$ cat src/rtl/shift_reg.sv
// shift_reg: parametrised shift register with parallel load, synchronous clear,
// serial in/out, saturating shift counter and sticky done flag. Datapath core
// for UART TX (PISO) and RX (SIPO).
//
// Ports:
//   clk      in   rising-edge clock
//   RSTn     in   asynchronous active-low reset
//   clr      in   synchronous clear to RST_VAL (highest priority)
//   load     in   parallel load of d (beats shift)
//   d        in   parallel load data [numBit-1:0]
//   shift    in   shift one bit per cycle while high
//   ser_in   in   serial input bit
//   q        out  register contents (registered)
//   ser_out  out  serial output bit, combinational from q
//   cnt      out  shifts since last load/clr, saturates at numBit (registered)
//   done     out  sticky, set when numBit shifts have completed (registered)
//
// numBit must be at least 2.
module shift_reg #(
    parameter int unsigned         numBit    = 10,
    parameter bit                  LSB_FIRST = 1'b1,
    parameter logic [numBit-1:0]   RST_VAL   = {numBit{1'b1}}
) (
    input  logic                         clk,
    input  logic                         RSTn,
    input  logic                         clr,
    input  logic                         load,
    input  logic [numBit-1:0]            d,
    input  logic                         shift,
    input  logic                         ser_in,
    output logic [numBit-1:0]            q,
    output logic                         ser_out,
    output logic [$clog2(numBit+1)-1:0]  cnt,
    output logic                         done
);

    localparam int unsigned   CNT_W   = $clog2(numBit + 1);
    localparam logic [CNT_W-1:0] CNT_MAX = CNT_W'(numBit);

    logic [numBit-1:0] q_q,    q_d;
    logic [CNT_W-1:0]  cnt_q,  cnt_d;
    logic              done_q, done_d;

    // Next-state: clr > load > shift > hold.
    always_comb begin
        q_d    = q_q;
        cnt_d  = cnt_q;
        done_d = done_q;
        if (clr) begin
            q_d    = RST_VAL;
            cnt_d  = '0;
            done_d = 1'b0;
        end else if (load) begin
            q_d    = d;
            cnt_d  = '0;
            done_d = 1'b0;
        end else if (shift) begin
            if (LSB_FIRST) begin
                q_d = {ser_in, q_q[numBit-1:1]};
            end else begin
                q_d = {q_q[numBit-2:0], ser_in};
            end
            // Counter saturates at numBit; done is set on the final step and
            // then held until the next load/clr/reset.
            if (cnt_q < CNT_MAX) begin
                cnt_d = cnt_q + CNT_W'(1);
                if (cnt_q == CNT_MAX - CNT_W'(1)) begin
                    done_d = 1'b1;
                end
            end
        end
    end

    // State registers.
    always_ff @(posedge clk or negedge RSTn) begin
        if (!RSTn) begin
            q_q    <= RST_VAL;
            cnt_q  <= '0;
            done_q <= 1'b0;
        end else begin
            q_q    <= q_d;
            cnt_q  <= cnt_d;
            done_q <= done_d;
        end
    end

    assign q       = q_q;
    assign cnt     = cnt_q;
    assign done    = done_q;
    // Line-side bit, no extra register so it tracks q in the same cycle.
    assign ser_out = LSB_FIRST ? q_q[0] : q_q[numBit-1];

endmodule

$ cat config.mk
export PLATFORM = asap7
export DESIGN_NAME = shift_reg
export DESIGN_NICKNAME = d
export VERILOG_FILES = /design/src/rtl/shift_reg.sv
export SDC_FILE = /design/constraint.sdc
export NUM_CORES = 1
export LEC_CHECK = 0
export ABC_AREA = 1
export BUFFER_PORTS_ARGS = -buffer_cell BUFx2_ASAP7_75t_R
export CAP_MARGIN = 20
export CORE_AREA = 1.5 1.5 8.3 9.8
export CORNER = BC
export DETAILED_ROUTE_END_ITERATION = 10
export DIE_AREA = 0 0 9.8 11.3
export SLEW_MARGIN = 5
export SYNTH_ARGS = -nofsm -noshare
export SYNTH_HDL_FRONTEND = slang
export SYNTH_SLANG_ARGS = --single-unit
$ cat constraint.sdc
# times in ps, capacitances in fF
create_clock -name clk -period 180 [get_ports clk]
set_input_delay 9 -clock clk [delete_from_list [all_inputs] [get_ports clk]]
set_output_delay 9 -clock clk [all_outputs]
set_load 0.5 [all_outputs]
$ cat asap7_excerpts/config.mk
# From asap7/config.mk (excerpt)
# A value set with ?= is a default, which the design's own settings replace.
export DONT_USE_CELLS          = *x1p*_ASAP7* *xp*_ASAP7*
export DONT_USE_CELLS          += SDF* ICG*
export PLACE_DENSITY ?= 0.60
export MIN_ROUTING_LAYER       ?= M2
export MIN_CLK_ROUTING_LAYER   ?= M4
export MAX_ROUTING_LAYER       ?= M7
$ cat asap7_excerpts/tech.lef
# From asap7/lef/asap7_tech_1x_201209.lef (excerpt)
LAYER M1
  TYPE ROUTING ;
  DIRECTION VERTICAL ;
  PITCH 0.036 ;
  WIDTH 0.018 ;
END M1
LAYER M2
  TYPE ROUTING ;
  DIRECTION HORIZONTAL ;
  WIDTH 0.018 ;
  PITCH 0.045 0.036 ;
END M2
LAYER M3
  TYPE ROUTING ;
  DIRECTION VERTICAL ;
  PITCH 0.036 ;
  WIDTH 0.018 ;
END M3
LAYER M4
  TYPE ROUTING ;
  DIRECTION HORIZONTAL ;
  PITCH 0.048 ;
  WIDTH 0.024 ;
END M4
LAYER M5
  TYPE ROUTING ;
  DIRECTION VERTICAL ;
  PITCH 0.048 ;
  WIDTH 0.024 ;
END M5
LAYER M6
  TYPE ROUTING ;
  DIRECTION HORIZONTAL ;
  PITCH 0.064 ;
  WIDTH 0.032 ;
END M6
LAYER M7
  TYPE ROUTING ;
  DIRECTION VERTICAL ;
  PITCH 0.064 ;
  WIDTH 0.032 ;
  TYPE ROUTING ;
  DIRECTION VERTICAL ;
END M7
# From asap7/lef/asap7sc7p5t_28_R_1x_220121a.lef (excerpt)
SITE asap7sc7p5t
  CLASS CORE ;
  SIZE 0.054 BY 0.270 ;
END asap7sc7p5t
$ cat asap7_excerpts/setRC.tcl
# From asap7/setRC.tcl (excerpt)
# kohm/um and fF/um, for estimates until the routed wires are extracted.
set_layer_rc -layer M2 -resistance 4.62311E-02 -capacitance 1.84542E-01
set_layer_rc -layer M3 -resistance 3.63251E-02 -capacitance 1.53955E-01
set_layer_rc -layer M4 -resistance 2.03083E-02 -capacitance 1.89434E-01
set_layer_rc -layer M5 -resistance 1.93005E-02 -capacitance 1.71593E-01
set_layer_rc -layer M6 -resistance 1.18619E-02 -capacitance 1.76146E-01
set_layer_rc -layer M7 -resistance 1.25311E-02 -capacitance 1.47030E-01
set_wire_rc -signal -resistance 3.23151E-02 -capacitance 1.73323E-01
set_wire_rc -clock -resistance 5.13971E-02 -capacitance 1.44549E-01
$ cat asap7_excerpts/cells.lib
/* An excerpt, not the whole library; the values are those that the flow read. It holds, for a
   selection of cell families, the type with the most total area after synthesis (run 1). It also
   covers part of the worst setup path after synthesis (run 1). Some of that path's arcs have their
   delay table, in full. Units and nominal conditions, the same in each file, are given once. Other
   cells, attributes and tables are omitted. */
/* asap7/lib/NLDM/asap7sc7p5t_INVBUF_RVT_FF_nldm_220122.lib.gz */
library (asap7sc7p5t_INVBUF_RVT_FF_nldm_211120) {
  delay_model : table_lookup;
  capacitive_load_unit (1,ff);
  leakage_power_unit : "1pW";
  time_unit : "1ps";
  voltage_unit : "1V";
  nom_temperature : 0;
  nom_voltage : 0.77;
  operating_conditions (PVT_0P77V_0C) {
    process : 1;
    temperature : 0;
    voltage : 0.77;
  }
  lu_table_template (delay_template_7x7_x1) {
    variable_1 : input_net_transition;
    variable_2 : total_output_net_capacitance;
  }
  cell (INVx1_ASAP7_75t_R) {
    area : 0.04374;
    leakage_power () {
      value : 32.6162;
    }
    pin (Y) {
      direction : output;
      function : "!A";
      timing () {
        related_pin : "A";
        timing_sense : negative_unate;
        timing_type : combinational;
        cell_fall (delay_template_7x7_x1) {
          index_1 ("5, 10, 20, 40, 80, 160, 320");
          index_2 ("0.72, 1.44, 2.88, 5.76, 11.52, 23.04, 46.08");
          values ( \
            "4.69356, 6.37879, 9.72935, 16.3992, 29.7051, 56.2699, 109.458", \
            "5.91043, 7.93671, 11.3697, 17.9746, 31.2557, 57.8164, 110.967", \
            "7.4414, 10.1602, 14.3589, 21.2492, 34.4354, 61.0358, 114.182", \
            "9.35102, 13.0167, 18.6943, 27.2499, 40.9069, 67.4718, 120.526", \
            "11.6061, 16.525, 24.021, 35.6269, 53.035, 80.1167, 133.667", \
            "14.0438, 20.6049, 30.6629, 45.8437, 69.4384, 104.651, 159.314", \
            "15.9662, 24.7547, 38.2493, 58.9832, 90.5531, 137.12, 207.424" \
          );
        }
      }
    }
    pin (A) {
      direction : input;
      capacitance : 0.683716;
      rise_capacitance : 0.683678;
      fall_capacitance : 0.683716;
    }
  }
}
/* asap7/lib/NLDM/asap7sc7p5t_SIMPLE_RVT_FF_nldm_211120.lib.gz */
library (asap7sc7p5t_SIMPLE_RVT_FF_nldm_250407) {
  lu_table_template (delay_template_7x7) {
    variable_1 : input_net_transition;
    variable_2 : total_output_net_capacitance;
  }
  cell (NAND2x1_ASAP7_75t_R) {
    area : 0.08748;
    cell_leakage_power : 73.0228;
    leakage_power () {
      value : 73.0228;
    }
    pin (Y) {
      direction : output;
      function : "(!A) + (!B)";
      timing () {
        related_pin : "A";
        timing_sense : negative_unate;
        timing_type : combinational;
        cell_rise (delay_template_7x7) {
          index_1 ("5, 10, 20, 40, 80, 160, 320");
          index_2 ("0.72, 1.44, 2.88, 5.76, 11.52, 23.04, 46.08");
          values ( \
            "7.75494, 9.7572, 13.6493, 21.2951, 36.4812, 66.7706, 127.311", \
            "9.39398, 11.4082, 15.3268, 23.0008, 38.2052, 68.507, 129.047", \
            "12.2943, 14.6909, 18.764, 26.4519, 41.6977, 72.0438, 132.584", \
            "16.4925, 19.5726, 24.8797, 33.49, 48.736, 79.0879, 139.679", \
            "22.6271, 26.6672, 33.6571, 44.9163, 62.784, 93.2773, 153.858", \
            "31.9254, 37.2873, 46.4897, 61.2265, 84.8613, 121.191, 182.38", \
            "47.13, 54.009, 65.6682, 85.2453, 116.418, 164.373, 238.201" \
          );
        }
      }
    }
    pin (A) {
      direction : input;
      capacitance : 1.07898;
      rise_capacitance : 1.07898;
      fall_capacitance : 1.04531;
    }
    pin (B) {
      direction : input;
      capacitance : 1.08055;
      rise_capacitance : 1.07894;
      fall_capacitance : 1.08055;
    }
  }
  cell (NOR2x1_ASAP7_75t_R) {
    area : 0.08748;
    cell_leakage_power : 45.8729;
    leakage_power () {
      value : 45.8729;
    }
    pin (Y) {
      direction : output;
      function : "(!A * !B)";
    }
    pin (A) {
      direction : input;
      capacitance : 1.08944;
      rise_capacitance : 1.05275;
      fall_capacitance : 1.08944;
    }
    pin (B) {
      direction : input;
      capacitance : 1.10419;
      rise_capacitance : 1.10419;
      fall_capacitance : 1.10223;
    }
  }
}
/* asap7/lib/NLDM/asap7sc7p5t_SEQ_RVT_FF_nldm_220123.lib */
library (asap7sc7p5t_SEQ_RVT_FF_nldm_220123) {
  cell (DFFASRHQNx1_ASAP7_75t_R) {
    area : 0.37908;
    leakage_power () {
      value : 190.671;
    }
    pin (QN) {
      direction : output;
      function : "IQN";
    }
    pin (CLK) {
      direction : input;
      capacitance : 0.503152;
      rise_capacitance : 0.503152;
      fall_capacitance : 0.502958;
    }
    pin (D) {
      direction : input;
      capacitance : 0.623429;
      rise_capacitance : 0.623429;
      fall_capacitance : 0.620511;
    }
    pin (RESETN) {
      direction : input;
      capacitance : 0.802909;
      rise_capacitance : 0.802909;
      fall_capacitance : 0.800303;
    }
    pin (SETN) {
      direction : input;
      capacitance : 1.16446;
      rise_capacitance : 1.16211;
      fall_capacitance : 1.16446;
    }
    ff (IQN,IQNN) {
      clear : "!SETN";
      clocked_on : "CLK";
      next_state : "!D";
      preset : "!RESETN";
    }
  }
}
# Use of the excerpt's cells after synthesis (run 1)
# synth_cell_usage
lib_cell	count	area_um2
DFFASRHQNx1	15	5.686
NAND2x1	14	1.225
INVx1	27	1.181
NOR2x1	10	0.875
other types (18)	48	5.424
all cells	114	14.390

# Cell delays on the worst setup path before layout (run 1)
# OpenSTA, ideal clock, no wires.
# synth_path_start
path_kind	reg-to-reg
launch_clk_at_ps	0.0
# synth_arcs
lib_cell	pins	edge_in_out	input_slew_ps	fanout	output_load_fF	cell_delay_ps	t_out_ps
DFFASRHQNx1	CLK to QN	rise to fall	0.0	4	3.75	48.1	48.1
NAND2x1	A to Y	fall to rise	31.0	3	2.81	21.9	70.0
INVx1	A to Y	rise to fall	26.4	2	2.56	14.7	84.7
OAI21x1	A1 to Y	fall to rise	18.4	3	3.24	18.3	103.1
NAND2x1	B to Y	rise to fall	26.1	1	1.05	9.2	112.3
NAND2x1	A to Y	fall to rise	12.0	1	0.62	9.7	122.0
# synth_path_end
t_arrival_ps	122.0
required_time_ps	165.0
slack_ps	43.1

==> results of run 1 <==
worst paths after layout:
check                              end  slack [ps]
worst max-delay path            cnt[0]          34
min in group asynchronous         q[7]           4
worst min register to register    done          40
worst max register to register  cnt[0]          34
worst min-delay path              q[6]           2
max in group asynchronous       cnt[3]         135
synth_stat cells:
cell	count	area share, %
BUFx2	1	0.51
TIEHIx1	1	0.30
DFFASRHQNx1	15	40
NOR2x2	1	1.0
OAI22x1	6	6.1
AND3x1	7	4.3
NOR3x1	2	2.2
INVx2	2	0.81
AOI211x1	1	1.2
INVx1	27	8.2
NOR2x1	10	6.1
BUFx3	1	0.61
AND2x2	1	0.61
NAND2x2	2	2.0
OAI21x1	5	4.1
AO21x1	4	2.4
BUFx6f	1	1.0
NAND2x1	14	8.5
NAND3x1	1	1.1
OA21x2	6	4.3
XNOR2x2	1	1.1
AOI21x1	5	4.1
kinds of logic after synthesis:
kind of cell | Yosys count | share of synthesized area, %
flops | 15 | 39.5
buf+inv | 32 | 11.1
xor+xnor | 1 | 1.11
other cells | 1 | 0.304
compound gates | 27 | 22.1
simple gates | 38 | 25.8
through the flow:
| step | hold slack (ps) | setup slack [ps] | total power (uW) | util (%) | area, um^2 |
|---|---|---|---|---|---|
| global placement | 17.9 | 37.1 | 187 | 34.2 | 18.7 |
| CTS | 1.97 | 33.6 | 259 | 35.8 | 19.6 |
| finish | 1.85 | 34.5 | 256 | 35.8 | 19.6 |
| global route | 1.05 | 29.0 | 268 | 35.8 | 19.6 |
| floorplan | -16.8 | 43.1 | 163 | - | 15.0 |
| detailed placement | 17.9 | 33.3 | 187 | 34.2 | 18.7 |
worst max-delay path: cells and delay by family (launching register included):
family	cells	cell delay (ps)
AOI/OAI and AO/OA	1	20
buffers and inverters	1	15
DFF	1	54
and+or+nand+nor	3	43
state kept, by name (all words and copies together), names as in the netlist:
register and count:
cnt 4, done 1, q 10
cells in the final DEF, fill, tap and decap left out, types with 2 or more instances in the layout:
cell	netlist	routed
OAI21x1	5	5
AOI21x1	5	5
OAI22x1	6	6
NOR2x1	10	10
BUFx2	1	43
AO21x1	4	4
TIEHIx1	1	15
DFFASRHQNx1	15	15
NAND2x2	2	2
NOR3x1	2	2
OA21x2	6	6
NAND2x1	14	14
INVx2	2	2
INVx1	27	27
AND3x1	7	7
layer usage:
| layer | up-vias | track usage [%] | share of wire (%) |
|---|---|---|---|
| M7 | - | 0 | 0 |
| M6 | 0 | 0 | 0 |
| M5 | 0 | 1.58 | 5.3 |
| M4 | 17 | 2.03 | 11 |
| M3 | 54 | 6.40 | 43 |
| M2 | 549 | 8.13 | 40 |
| M1 | 445 | - | - |
where the power goes:
part	internal, uW	switching [uW]	leakage (uW)
logic	32.6	40.4	0.00744
registers	107	7.09	0.00177
clock network	29.6	39.5	0.000174
total	169	87.0	0.00938
area by class of cell:
cell class / instances / area [um^2] / share of cell area [%]
timing repair buffer: 39 / 2.84 / 14.5
multi-input combinational: 66 / 7.06 / 36.0
inverter: 29 / 1.30 / 6.63
sequential: 15 / 5.69 / 29.0
clock buffer: 4 / 0.292 / 1.49
tap: 60 / 1.75 / 8.94
tie: 15 / 0.656 / 3.35
timing repair:
action | 4_1_cts | 5_1_grt
endpoints found under the hold margin | 19 | 0
resized for setup | 0 | 0
hold buffers | 8 | 0
setup buffers | 0 | 0
==> summary.md, run 1 <==
| Metric | Value |
|---|---|
| Status | complete, no violations |
| Clk root buf | BUFx2 |
| CP Capture Type | flip-flop |
| Finished Layout Cells | 228 |
| CP required | 199 ps |
| M3 wire length | 131 um |
| DIE AREA | about 110 um^2 |
| Leak | approximately 0.0094 uW |
| Startpoint types | flip-flop |
| H-tree depth | 1 |
| Cell area after synthesis | 14.4 um^2 |
| Critical-path top delay cell | DFFASRHQNx1 |
| Final count of hold timing violations | 0 |
| DRT M2 WL | ~120 um |
| Crit share post-route | 80.8% |
| TritonCTS Buffers | 3 |
| Library cells used by synthesis | 22 |
| Worst-skew pair later-pin latency | roughly 32 ps |
| Hold Path Class | in -> reg |
| Max stage delay on crit path | 54 ps |
| Routed vias | between 1000 and 1500 |
| Num rows | 30 |
| Via density | about 4.7 |
| Dpl cells | about 220 |
| Post-DP HPWL | roughly 250 um |
| Synth Instances | about 110 |
| Top cell by count, worst path | NAND2x1 |
| Hold Crit Depth | 4 |
| Die width | 9.80 um |
| YS warnings | 1 |
| First-pass GRT wire length | roughly 520 um |
| Share of layout cells above drive strength 1 | roughly a third |
| Synthesized area per cell | around 0.13 um^2 |
| RD Place Congestion | 0.497 |
| Per-cell routed wire length | ~1.3 um |
| Router iterations before antenna repair | 2 |
| Die Y | 11.3 um |
| GRT overflow | 0 |
| Crit-path cells | NAND2x1 > INVx1 > OAI21x1 > NAND2x1 > NAND2x1 |
| Setup TNS Final | 0 ps |
| CP max FO | 4 |
| Clock transition at path regs | between 20 and 25 ps |
| CTS Buffer Depth | 2 |
| Port bufs | 31 |
| Slew headroom | 83.1% |
| CTS tree | built |
| Critical Path Start | cnt[1] |
| Hold Startpoint | d[6] |
| Worst-Margin Slew | 54.2 ps |
| Final Setup Violations | 0 |
| Layout Skew | ~2.5 ps |
| Worst reg2reg startpoint | cnt[1] |
| Unrepaired setup endpoints after global routing | no |
| Routed Wire Length | ~300 um |
| Fmax | about 7000 MHz |
| Diodes inserted | 0 |
| All-Layer GR Usage | between 3 and 4% |
| Pwr/cell area | about 13000 mW/mm^2 |
| Vias in the first global route | 1086 |
| Final slew viol count | 0 |
| Sequential area share after synthesis | between 30% and 40% |
| TritonCTS sink count | 15 |
| Pin count of the biggest net entering global routing | 12 |
| Synthesized flop and latch total | 15 |
| Crit path kind | reg -> reg |
| DRC Markers | 0 |
| DRT iter0 DRCs | 19 |
| Nets | roughly 190 |
| Area grow syn2layout | 36.1% |
| Max-cap violations | 0 |
| CP Data Arrival Time | 164 ps |
| DRT antenna net count | 0 |
| CORE AREA | roughly 55 um^2 |
| Initial Util | a little over a quarter |
| VDD IR max | a little under 3 mV |
| Worst reg2reg path depth | 5 |
| Fillers | 320 |
| Routed wl M4 | about 33 um |
| Num ports | 32 |
| Period minus WS final | roughly 150 ps |
(Power assumes the default switching activity.)
==> run 2: changes to the inputs <==
clock period = 120 ps   (was 180 ps; I/O delays follow)
==> run 2 against run 1 <==
Compared with the run above: the flow now finishes with violations (setup timing); maximum frequency up 9.5%; utilization increased by 3.8 points; count of clock-buffer cells in the layout stayed put; first-iteration DRC count fell by 37%; hold slack better by 2.0 ps; sequential share of layout area down 2.8 points; critical path type unchanged; non-clock buffer count increased by 24; worst setup slack got worse by 47 ps.
==> summary.md, run 2 (synthesis results as in run 1) <==
| Metric | Value |
|---|---|
| Status | finished with violations (was complete, no violations) |
| Failing checks | setup timing |
| DRC Markers | 0 (unchanged) |
| DRT antenna net count | 0 (unchanged) |
| Clock transition at path regs | 20 ps (about the same) |
| Routed Wire Length | 326 um (was 304 um) |
| Clock power share | 26.4% (was 27.0%) |
| Internal Pwr Total | 270 uW (was 169 uW) |
| Startpoint types | flip-flop (unchanged) |
| Diodes inserted | 0 (unchanged) |
| Unrepaired setup endpoints after global routing | yes (was no) |
| Dpl cells | 228 (was 216) |
| Routed vias | 1197 (was 1065) |
| Nets | 209 (was 185) |
| Placed cell areas | 19.8 um^2 (was 18.7 um^2) |
| Num rows | 30 (unchanged) |
| Worst-skew pair later-pin latency | 32 ps (about the same) |
| Per-cell routed wire length | 1.29 um (was 1.33 um) |
| GRT overflow | 0 (unchanged) |
| Final worst slack | -12.9 ps (was 34.5 ps) |
| All-Layer GR Usage | 3.78% (was 3.68%) |
| Final slew viol count | 0 (unchanged) |
| Hold Path Class | in -> async (was in -> reg) |
| Die Y | 11.3 um (unchanged) |
| Layout Skew | 1.89 ps (was 2.54 ps) |
| Initial Util | 26.3% (unchanged) |
| Finished Layout Cells | 252 (was 228) |
| Worst-Margin Slew | 60.8 ps (was 54.2 ps) |
| H-tree depth | 1 (unchanged) |
| Crit-path cells | NAND2x1 > INVx2 > OAI21x1 > NAND2x1 > NAND2x1 (was NAND2x1 > INVx1 > OAI21x1 > NAND2x1 > NAND2x1) |
| Max reg flops | 10 (unchanged) |
| Vias in the first global route | 1224 (was 1086) |
| CP Capture Type | flip-flop (unchanged) |
| Switch Pwr | 139 uW (was 87.0 uW) |
| CP Data Arrival Time | 154 ps (was 164 ps) |
| Critical-path top delay cell | DFFASRHQNx1 (unchanged) |
| CTS tree | built (unchanged) |
| Leak | 0.0116 uW (was 0.00938 uW) |
| Fmax | 7530 MHz (was 6870 MHz) |
| Total Power | 410 uW (was 256 uW) |
| DRT iter0 DRCs | 12 (was 19) |
| CP required | 141 ps (was 199 ps) |
| Commonest non-fill, non-tap cell in the layout | BUFx2 (unchanged) |
| Post-DP HPWL | 258 um (was 247 um) |
| Period minus WS final | 133 ps (was 146 ps) |
| Worst reg2reg path depth | 5 (unchanged) |
| Share of layout cells above drive strength 1 | 42.7% (was 33.3%) |
| CTS Buffer Depth | 2 (unchanged) |
| Final count of hold timing violations | 0 (unchanged) |
| Final core occ | 39.6% (was 35.8%) |
| Slew headroom | 81.0% (was 83.1%) |
| RD Place Congestion | 0.506 (was 0.497) |
| Port bufs | 31 (unchanged) |
| Area grow syn2layout | 50.6% (was 36.1%) |
| VDD IR max | 3.47 mV (was 2.88 mV) |
| Crit share post-route | 111% (was 80.8%) |
| TritonCTS sink count | 15 (unchanged) |
| Sw frac | 34.0% (about the same) |
| TritonCTS Buffers | 3 (unchanged) |
| Max stage delay on crit path | 55 ps (was 54 ps) |
| CORE AREA | 54.7 um^2 (unchanged) |
| Clk root buf | BUFx2 (unchanged) |
| Most frequent cells in the layout | BUFx2, INVx1, BUFx3 (was BUFx2, INVx1, DFFASRHQNx1, TIEHIx1, NAND2x1) |
| Max-cap violations | 0 (unchanged) |
| Flop pwr share | 41.5% (was 44.5%) |
| Final instance area | 21.7 um^2 (was 19.6 um^2) |
| CP max FO | 4 (unchanged) |
| Combinational share of power | 32.2% (was 28.5%) |
| Die width | 9.80 um (unchanged) |
| Crit path kind | reg -> reg (unchanged) |
| Top cell by count, worst path | NAND2x1 (unchanged) |
| Pin count of the biggest net entering global routing | 16 (was 12) |
| Router iterations before antenna repair | 2 (unchanged) |
| DIE AREA | 111 um^2 (unchanged) |
| Via density | 4.75 (was 4.67) |
| First-pass GRT wire length | 532 um (was 519 um) |
| Num ports | 32 (unchanged) |
| Pwr/cell area | 18900 mW/mm^2 (was 13100 mW/mm^2) |
| Final Setup Violations | 7 (was 0) |
## run 2: cell count changes in the layout (fill, tap and decap cells not counted), sizes merged
cell,before,now
BUF,43,67
## run 2: power by group through the flow
stage / clock network, uW / registers [uW] / logic, uW
2_1_floorplan: 0 / 174 / 70.7
3_3_place_gp: 0 / 175 / 115
3_5_place_dp: 0 / 175 / 115
4_1_cts: 111 / 170 / 131
5_1_grt: 114 / 171 / 140
6_report: 108 / 170 / 132
## run 2: cell type report
type                       instances  area [um^2]
clock buffer                       4        0.292
fill                             316         33.0
inverter                          29         1.34
multi-input combinational         66         7.06
sequential                        15         5.69
tap                               60         1.75
tie                               15        0.656
timing repair buffer              63         4.88
## run 2: layer usage
metal  global-route usage [%]  wire length (um)
M4                       1.59                27
M2                       7.23               117
M6                          0                 0
M3                       7.94               165
M5                       1.62                16
M7                          0                 0
## run 2: per-stage QoR
step / setup WS (ps) / hold slack [ps] / setup TNS [ps]
2_1_floorplan: -7.94 / -19.8 / -23.4
3_3_place_gp: -9.23 / 15.3 / -35.4
3_5_place_dp: -11.1 / 16.0 / -44.5
4_1_cts: -12.3 / 3.40 / -57.9
5_1_grt: -17.3 / 4.25 / -86.7
6_report: -12.9 / 3.82 / -59.1
## run 2: timing repair
action                                  4_1_cts  5_1_grt
hold buffers                                 15        0
endpoints found under the setup margin        9        8
setup buffers                                 4        2
endpoints found under the hold margin        25        0
gates resized for setup                       5        0
## run 2: path summary, 6_finish.rpt
kind / startpoint / to / slack [ps]
hold / removal: RSTn / cnt[3] / 4
min in group clk: load / q[8] / 4
max in group asynchronous: RSTn / q[6] / 85
hold reg to reg: q[3] / q[3] / 40
setup reg to reg: cnt[1] / cnt[0] / -13
setup / recovery: cnt[1] / cnt[0] / -13
## run 2: critical path: cells and delay by family (launching register included)
family                 cells  cell delay, ps
AND/OR/NAND/NOR            3              40
buffers and inverters      1               9
AO/OA/AOI/OAI              1              17
flip-flops                 1              55
==> run 3: changes to the inputs <==
PLACE_DENSITY = 0.55   (was not set)
==> run 3 against run 2 <==
Compared with the run above: the run still ends with setup timing unresolved; hold slack worse by 3.2 ps; die area unchanged; cell count up 2.8%; clock power about the same; routed wire length down 0.92%; global-route usage about the same; worst setup slack worse by 2.1 ps; via count up 3.4%; critical endpoint is now cnt[2]; largest power group unchanged; highest routed layer unchanged.
==> summary.md, run 3 (synthesis results as in run 1) <==
| Metric | Value |
|---|---|
| Status | finished with violations (unchanged) |
| Failing checks | setup timing (unchanged) |
| Footprint of the multi-input gates | 7.06 um^2 (unchanged) |
| Startpoint types | flip-flop (unchanged) |
| Nets | 216 (was 209) |
| TritonCTS Buffers | 3 (unchanged) |
| Max reg flops | 10 (unchanged) |
| CP required | 141 ps (about the same) |
| Clk root buf | BUFx2 (unchanged) |
| Pin count of the biggest net entering global routing | 16 (unchanged) |
| H-tree depth | 1 (unchanged) |
| Sw frac | 33.8% (was 34.0%) |
| TritonCTS sink count | 15 (unchanged) |
| CP max FO | 4 (unchanged) |
| Crit path kind | reg -> reg (unchanged) |
| Dpl ws | -10.5 ps (was -11.1 ps) |
| Internal Pwr Total | 273 uW (was 270 uW) |
| Worst reg2reg startpoint | cnt[1] (unchanged) |
| CP Capture Type | flip-flop (unchanged) |
| Final count of hold timing violations | 0 (unchanged) |
| CORE AREA | 54.7 um^2 (unchanged) |
| Critical Path Start | cnt[1] (unchanged) |
| Router iterations before antenna repair | 1 (was 2) |
| Layout Skew | 1.99 ps (was 1.89 ps) |
| Clock transition at path regs | 20 ps (about the same) |
| Final worst slack | -15.0 ps (was -12.9 ps) |
| Switch Pwr | 139 uW (about the same) |
| Worst-skew pair later-pin latency | 32 ps (about the same) |
| Share of layout cells above drive strength 1 | 44.7% (was 42.7%) |
| DRT antenna net count | 0 (unchanged) |
| CP Data Arrival Time | 156 ps (was 154 ps) |
| DRC Markers | 0 (unchanged) |
| Routed vias | 1238 (was 1197) |
| Die width | 9.80 um (unchanged) |
| Final Setup Violations | 7 (unchanged) |
| Most frequent cells in the layout | BUFx2, BUFx3, INVx1 (was BUFx2, INVx1, BUFx3) |
| Combinational share of power | 32.8% (was 32.2%) |
| Final slew viol count | 0 (unchanged) |
| All-Layer GR Usage | 3.81% (was 3.78%) |
| Port bufs | 31 (unchanged) |
| VDD IR max | 3.24 mV (was 3.47 mV) |
| CTS Buffer Depth | 2 (unchanged) |
| Total Power | 412 uW (was 410 uW) |
| Unrepaired setup endpoints after global routing | yes (unchanged) |
| FF/Latch Area | 5.69 um^2 (unchanged) |
| Setup TNS Final | -59.1 ps (about the same) |
| CTS tree | built (unchanged) |
| Crit-path cells | NAND2x1 > BUFx3 > AOI21x1 > NAND2x1 > NAND2x1 (was NAND2x1 > INVx2 > OAI21x1 > NAND2x1 > NAND2x1) |
| Num ports | 32 (unchanged) |
| Max-cap violations | 0 (unchanged) |
| Max stage delay on crit path | 55 ps (about the same) |
| Die Y | 11.3 um (unchanged) |
| Final core occ | 40.8% (was 39.6%) |
| Routed Wire Length | 323 um (was 326 um) |
| Commonest non-fill, non-tap cell in the layout | BUFx2 (unchanged) |
| Worst-Margin Slew | 62.0 ps (was 60.8 ps) |
| Crit share post-route | 112% (was 111%) |
| Num rows | 30 (unchanged) |
| Critical-path top delay cell | DFFASRHQNx1 (unchanged) |
| GRT overflow | 0 (unchanged) |
| Flop pwr share | 41.2% (was 41.5%) |
| Post-DP HPWL | 251 um (was 258 um) |
| Vias in the first global route | 1201 (was 1224) |
| Dpl cells | 230 (was 228) |
| Top cell by count, worst path | NAND2x1 (unchanged) |
| Per-cell routed wire length | 1.25 um (was 1.29 um) |
| Pwr/cell area | 18500 mW/mm^2 (was 18900 mW/mm^2) |
| DRT iter0 DRCs | 0 (was 12) |
| Area grow syn2layout | 54.9% (was 50.6%) |
| Crit path buffers/inverters | 1 (unchanged) |
| Clock power share | 26.0% (was 26.4%) |
| DIE AREA | 111 um^2 (unchanged) |
| Leak | 0.0122 uW (was 0.0116 uW) |
| Hold Path Class | in -> async (unchanged) |
| Diodes inserted | 0 (unchanged) |
| Via density | 4.78 (was 4.75) |
| Crit path max-delay family | flip-flops (unchanged) |
| Slew headroom | 80.6% (was 81.0%) |
| Finished Layout Cells | 259 (was 252) |
| Fillers | 319 (was 316) |
| RD Place Congestion | 0.507 (was 0.506) |
| First-pass GRT wire length | 540 um (was 532 um) |
| Initial Util | 26.3% (unchanged) |
| Period minus WS final | 135 ps (was 133 ps) |
| Fmax | 7410 MHz (was 7530 MHz) |
[run 3: power groups by stage]
stage               sequential [uW]  combinational (uW)  clock, uW
floorplan                       174                70.7          0
global placement                175                 116          0
detailed placement              175                 116          0
CTS                             170                 132        110
global route                    171                 144        115
finish                          170                 135        107
[run 3: repair_timing]
action / in CTS / in global routing
hold buffers: 15 / 0
resized for setup: 5 / 1
endpoints found under the setup margin: 9 / 9
setup buffers: 5 / 5
pin swaps: 0 / 6
hold endpoints to repair: 25 / 0
gates cloned: 0 / 0
[run 3: worst min-delay path, cell delays in order]
cell and delay [ps]:
BUFx2 10, BUFx2 11, BUFx2 31
[run 3: layout make-up]
| type | count | area share [%] |
|---|---|---|
| Tap cell | 60 | 7.85 |
| Multi-Input combinational cell | 66 | 31.7 |
| Tie cell | 15 | 2.94 |
| Timing Repair Buffer | 70 | 24.7 |
| Inverter | 29 | 6.02 |
| Sequential cell | 15 | 25.5 |
| Clock buffer | 4 | 1.31 |
[run 3: worst paths after layout]
check / endpoint / slack [ps] / cells after the start
max: cnt[2] / -15 / 5
min: cnt[1] / 0.6 / 3
max reg2reg: cnt[2] / -15 / 5
min reg2reg: q[3] / 40 / 1
max in group asynchronous: q[4] / 85 / 3
min in group clk: q[3] / 2 / 4
[run 3: stage by stage]
stage          hold WS [ps]  cell area [um^2]
4_1_cts                1.18              21.8
3_3_place_gp           14.7              19.9
2_1_floorplan         -19.8              15.0
3_5_place_dp           14.6              19.9
6_report              0.597              22.3
5_1_grt                1.17              22.3
[run 3: routing by layer]
layer / track usage [%] / up-vias / wire (um) / part of all wire [%]
M4: 2.10 / 17 / 34 / 11
M5: 1.39 / 0 / 9 / 2.8
M1: - / 507 / - / -
M3: 7.17 / 63 / 152 / 47
M6: 0 / 0 / 0 / 0
M7: 0 / - / 0 / 0
M2: 8.00 / 651 / 126 / 39
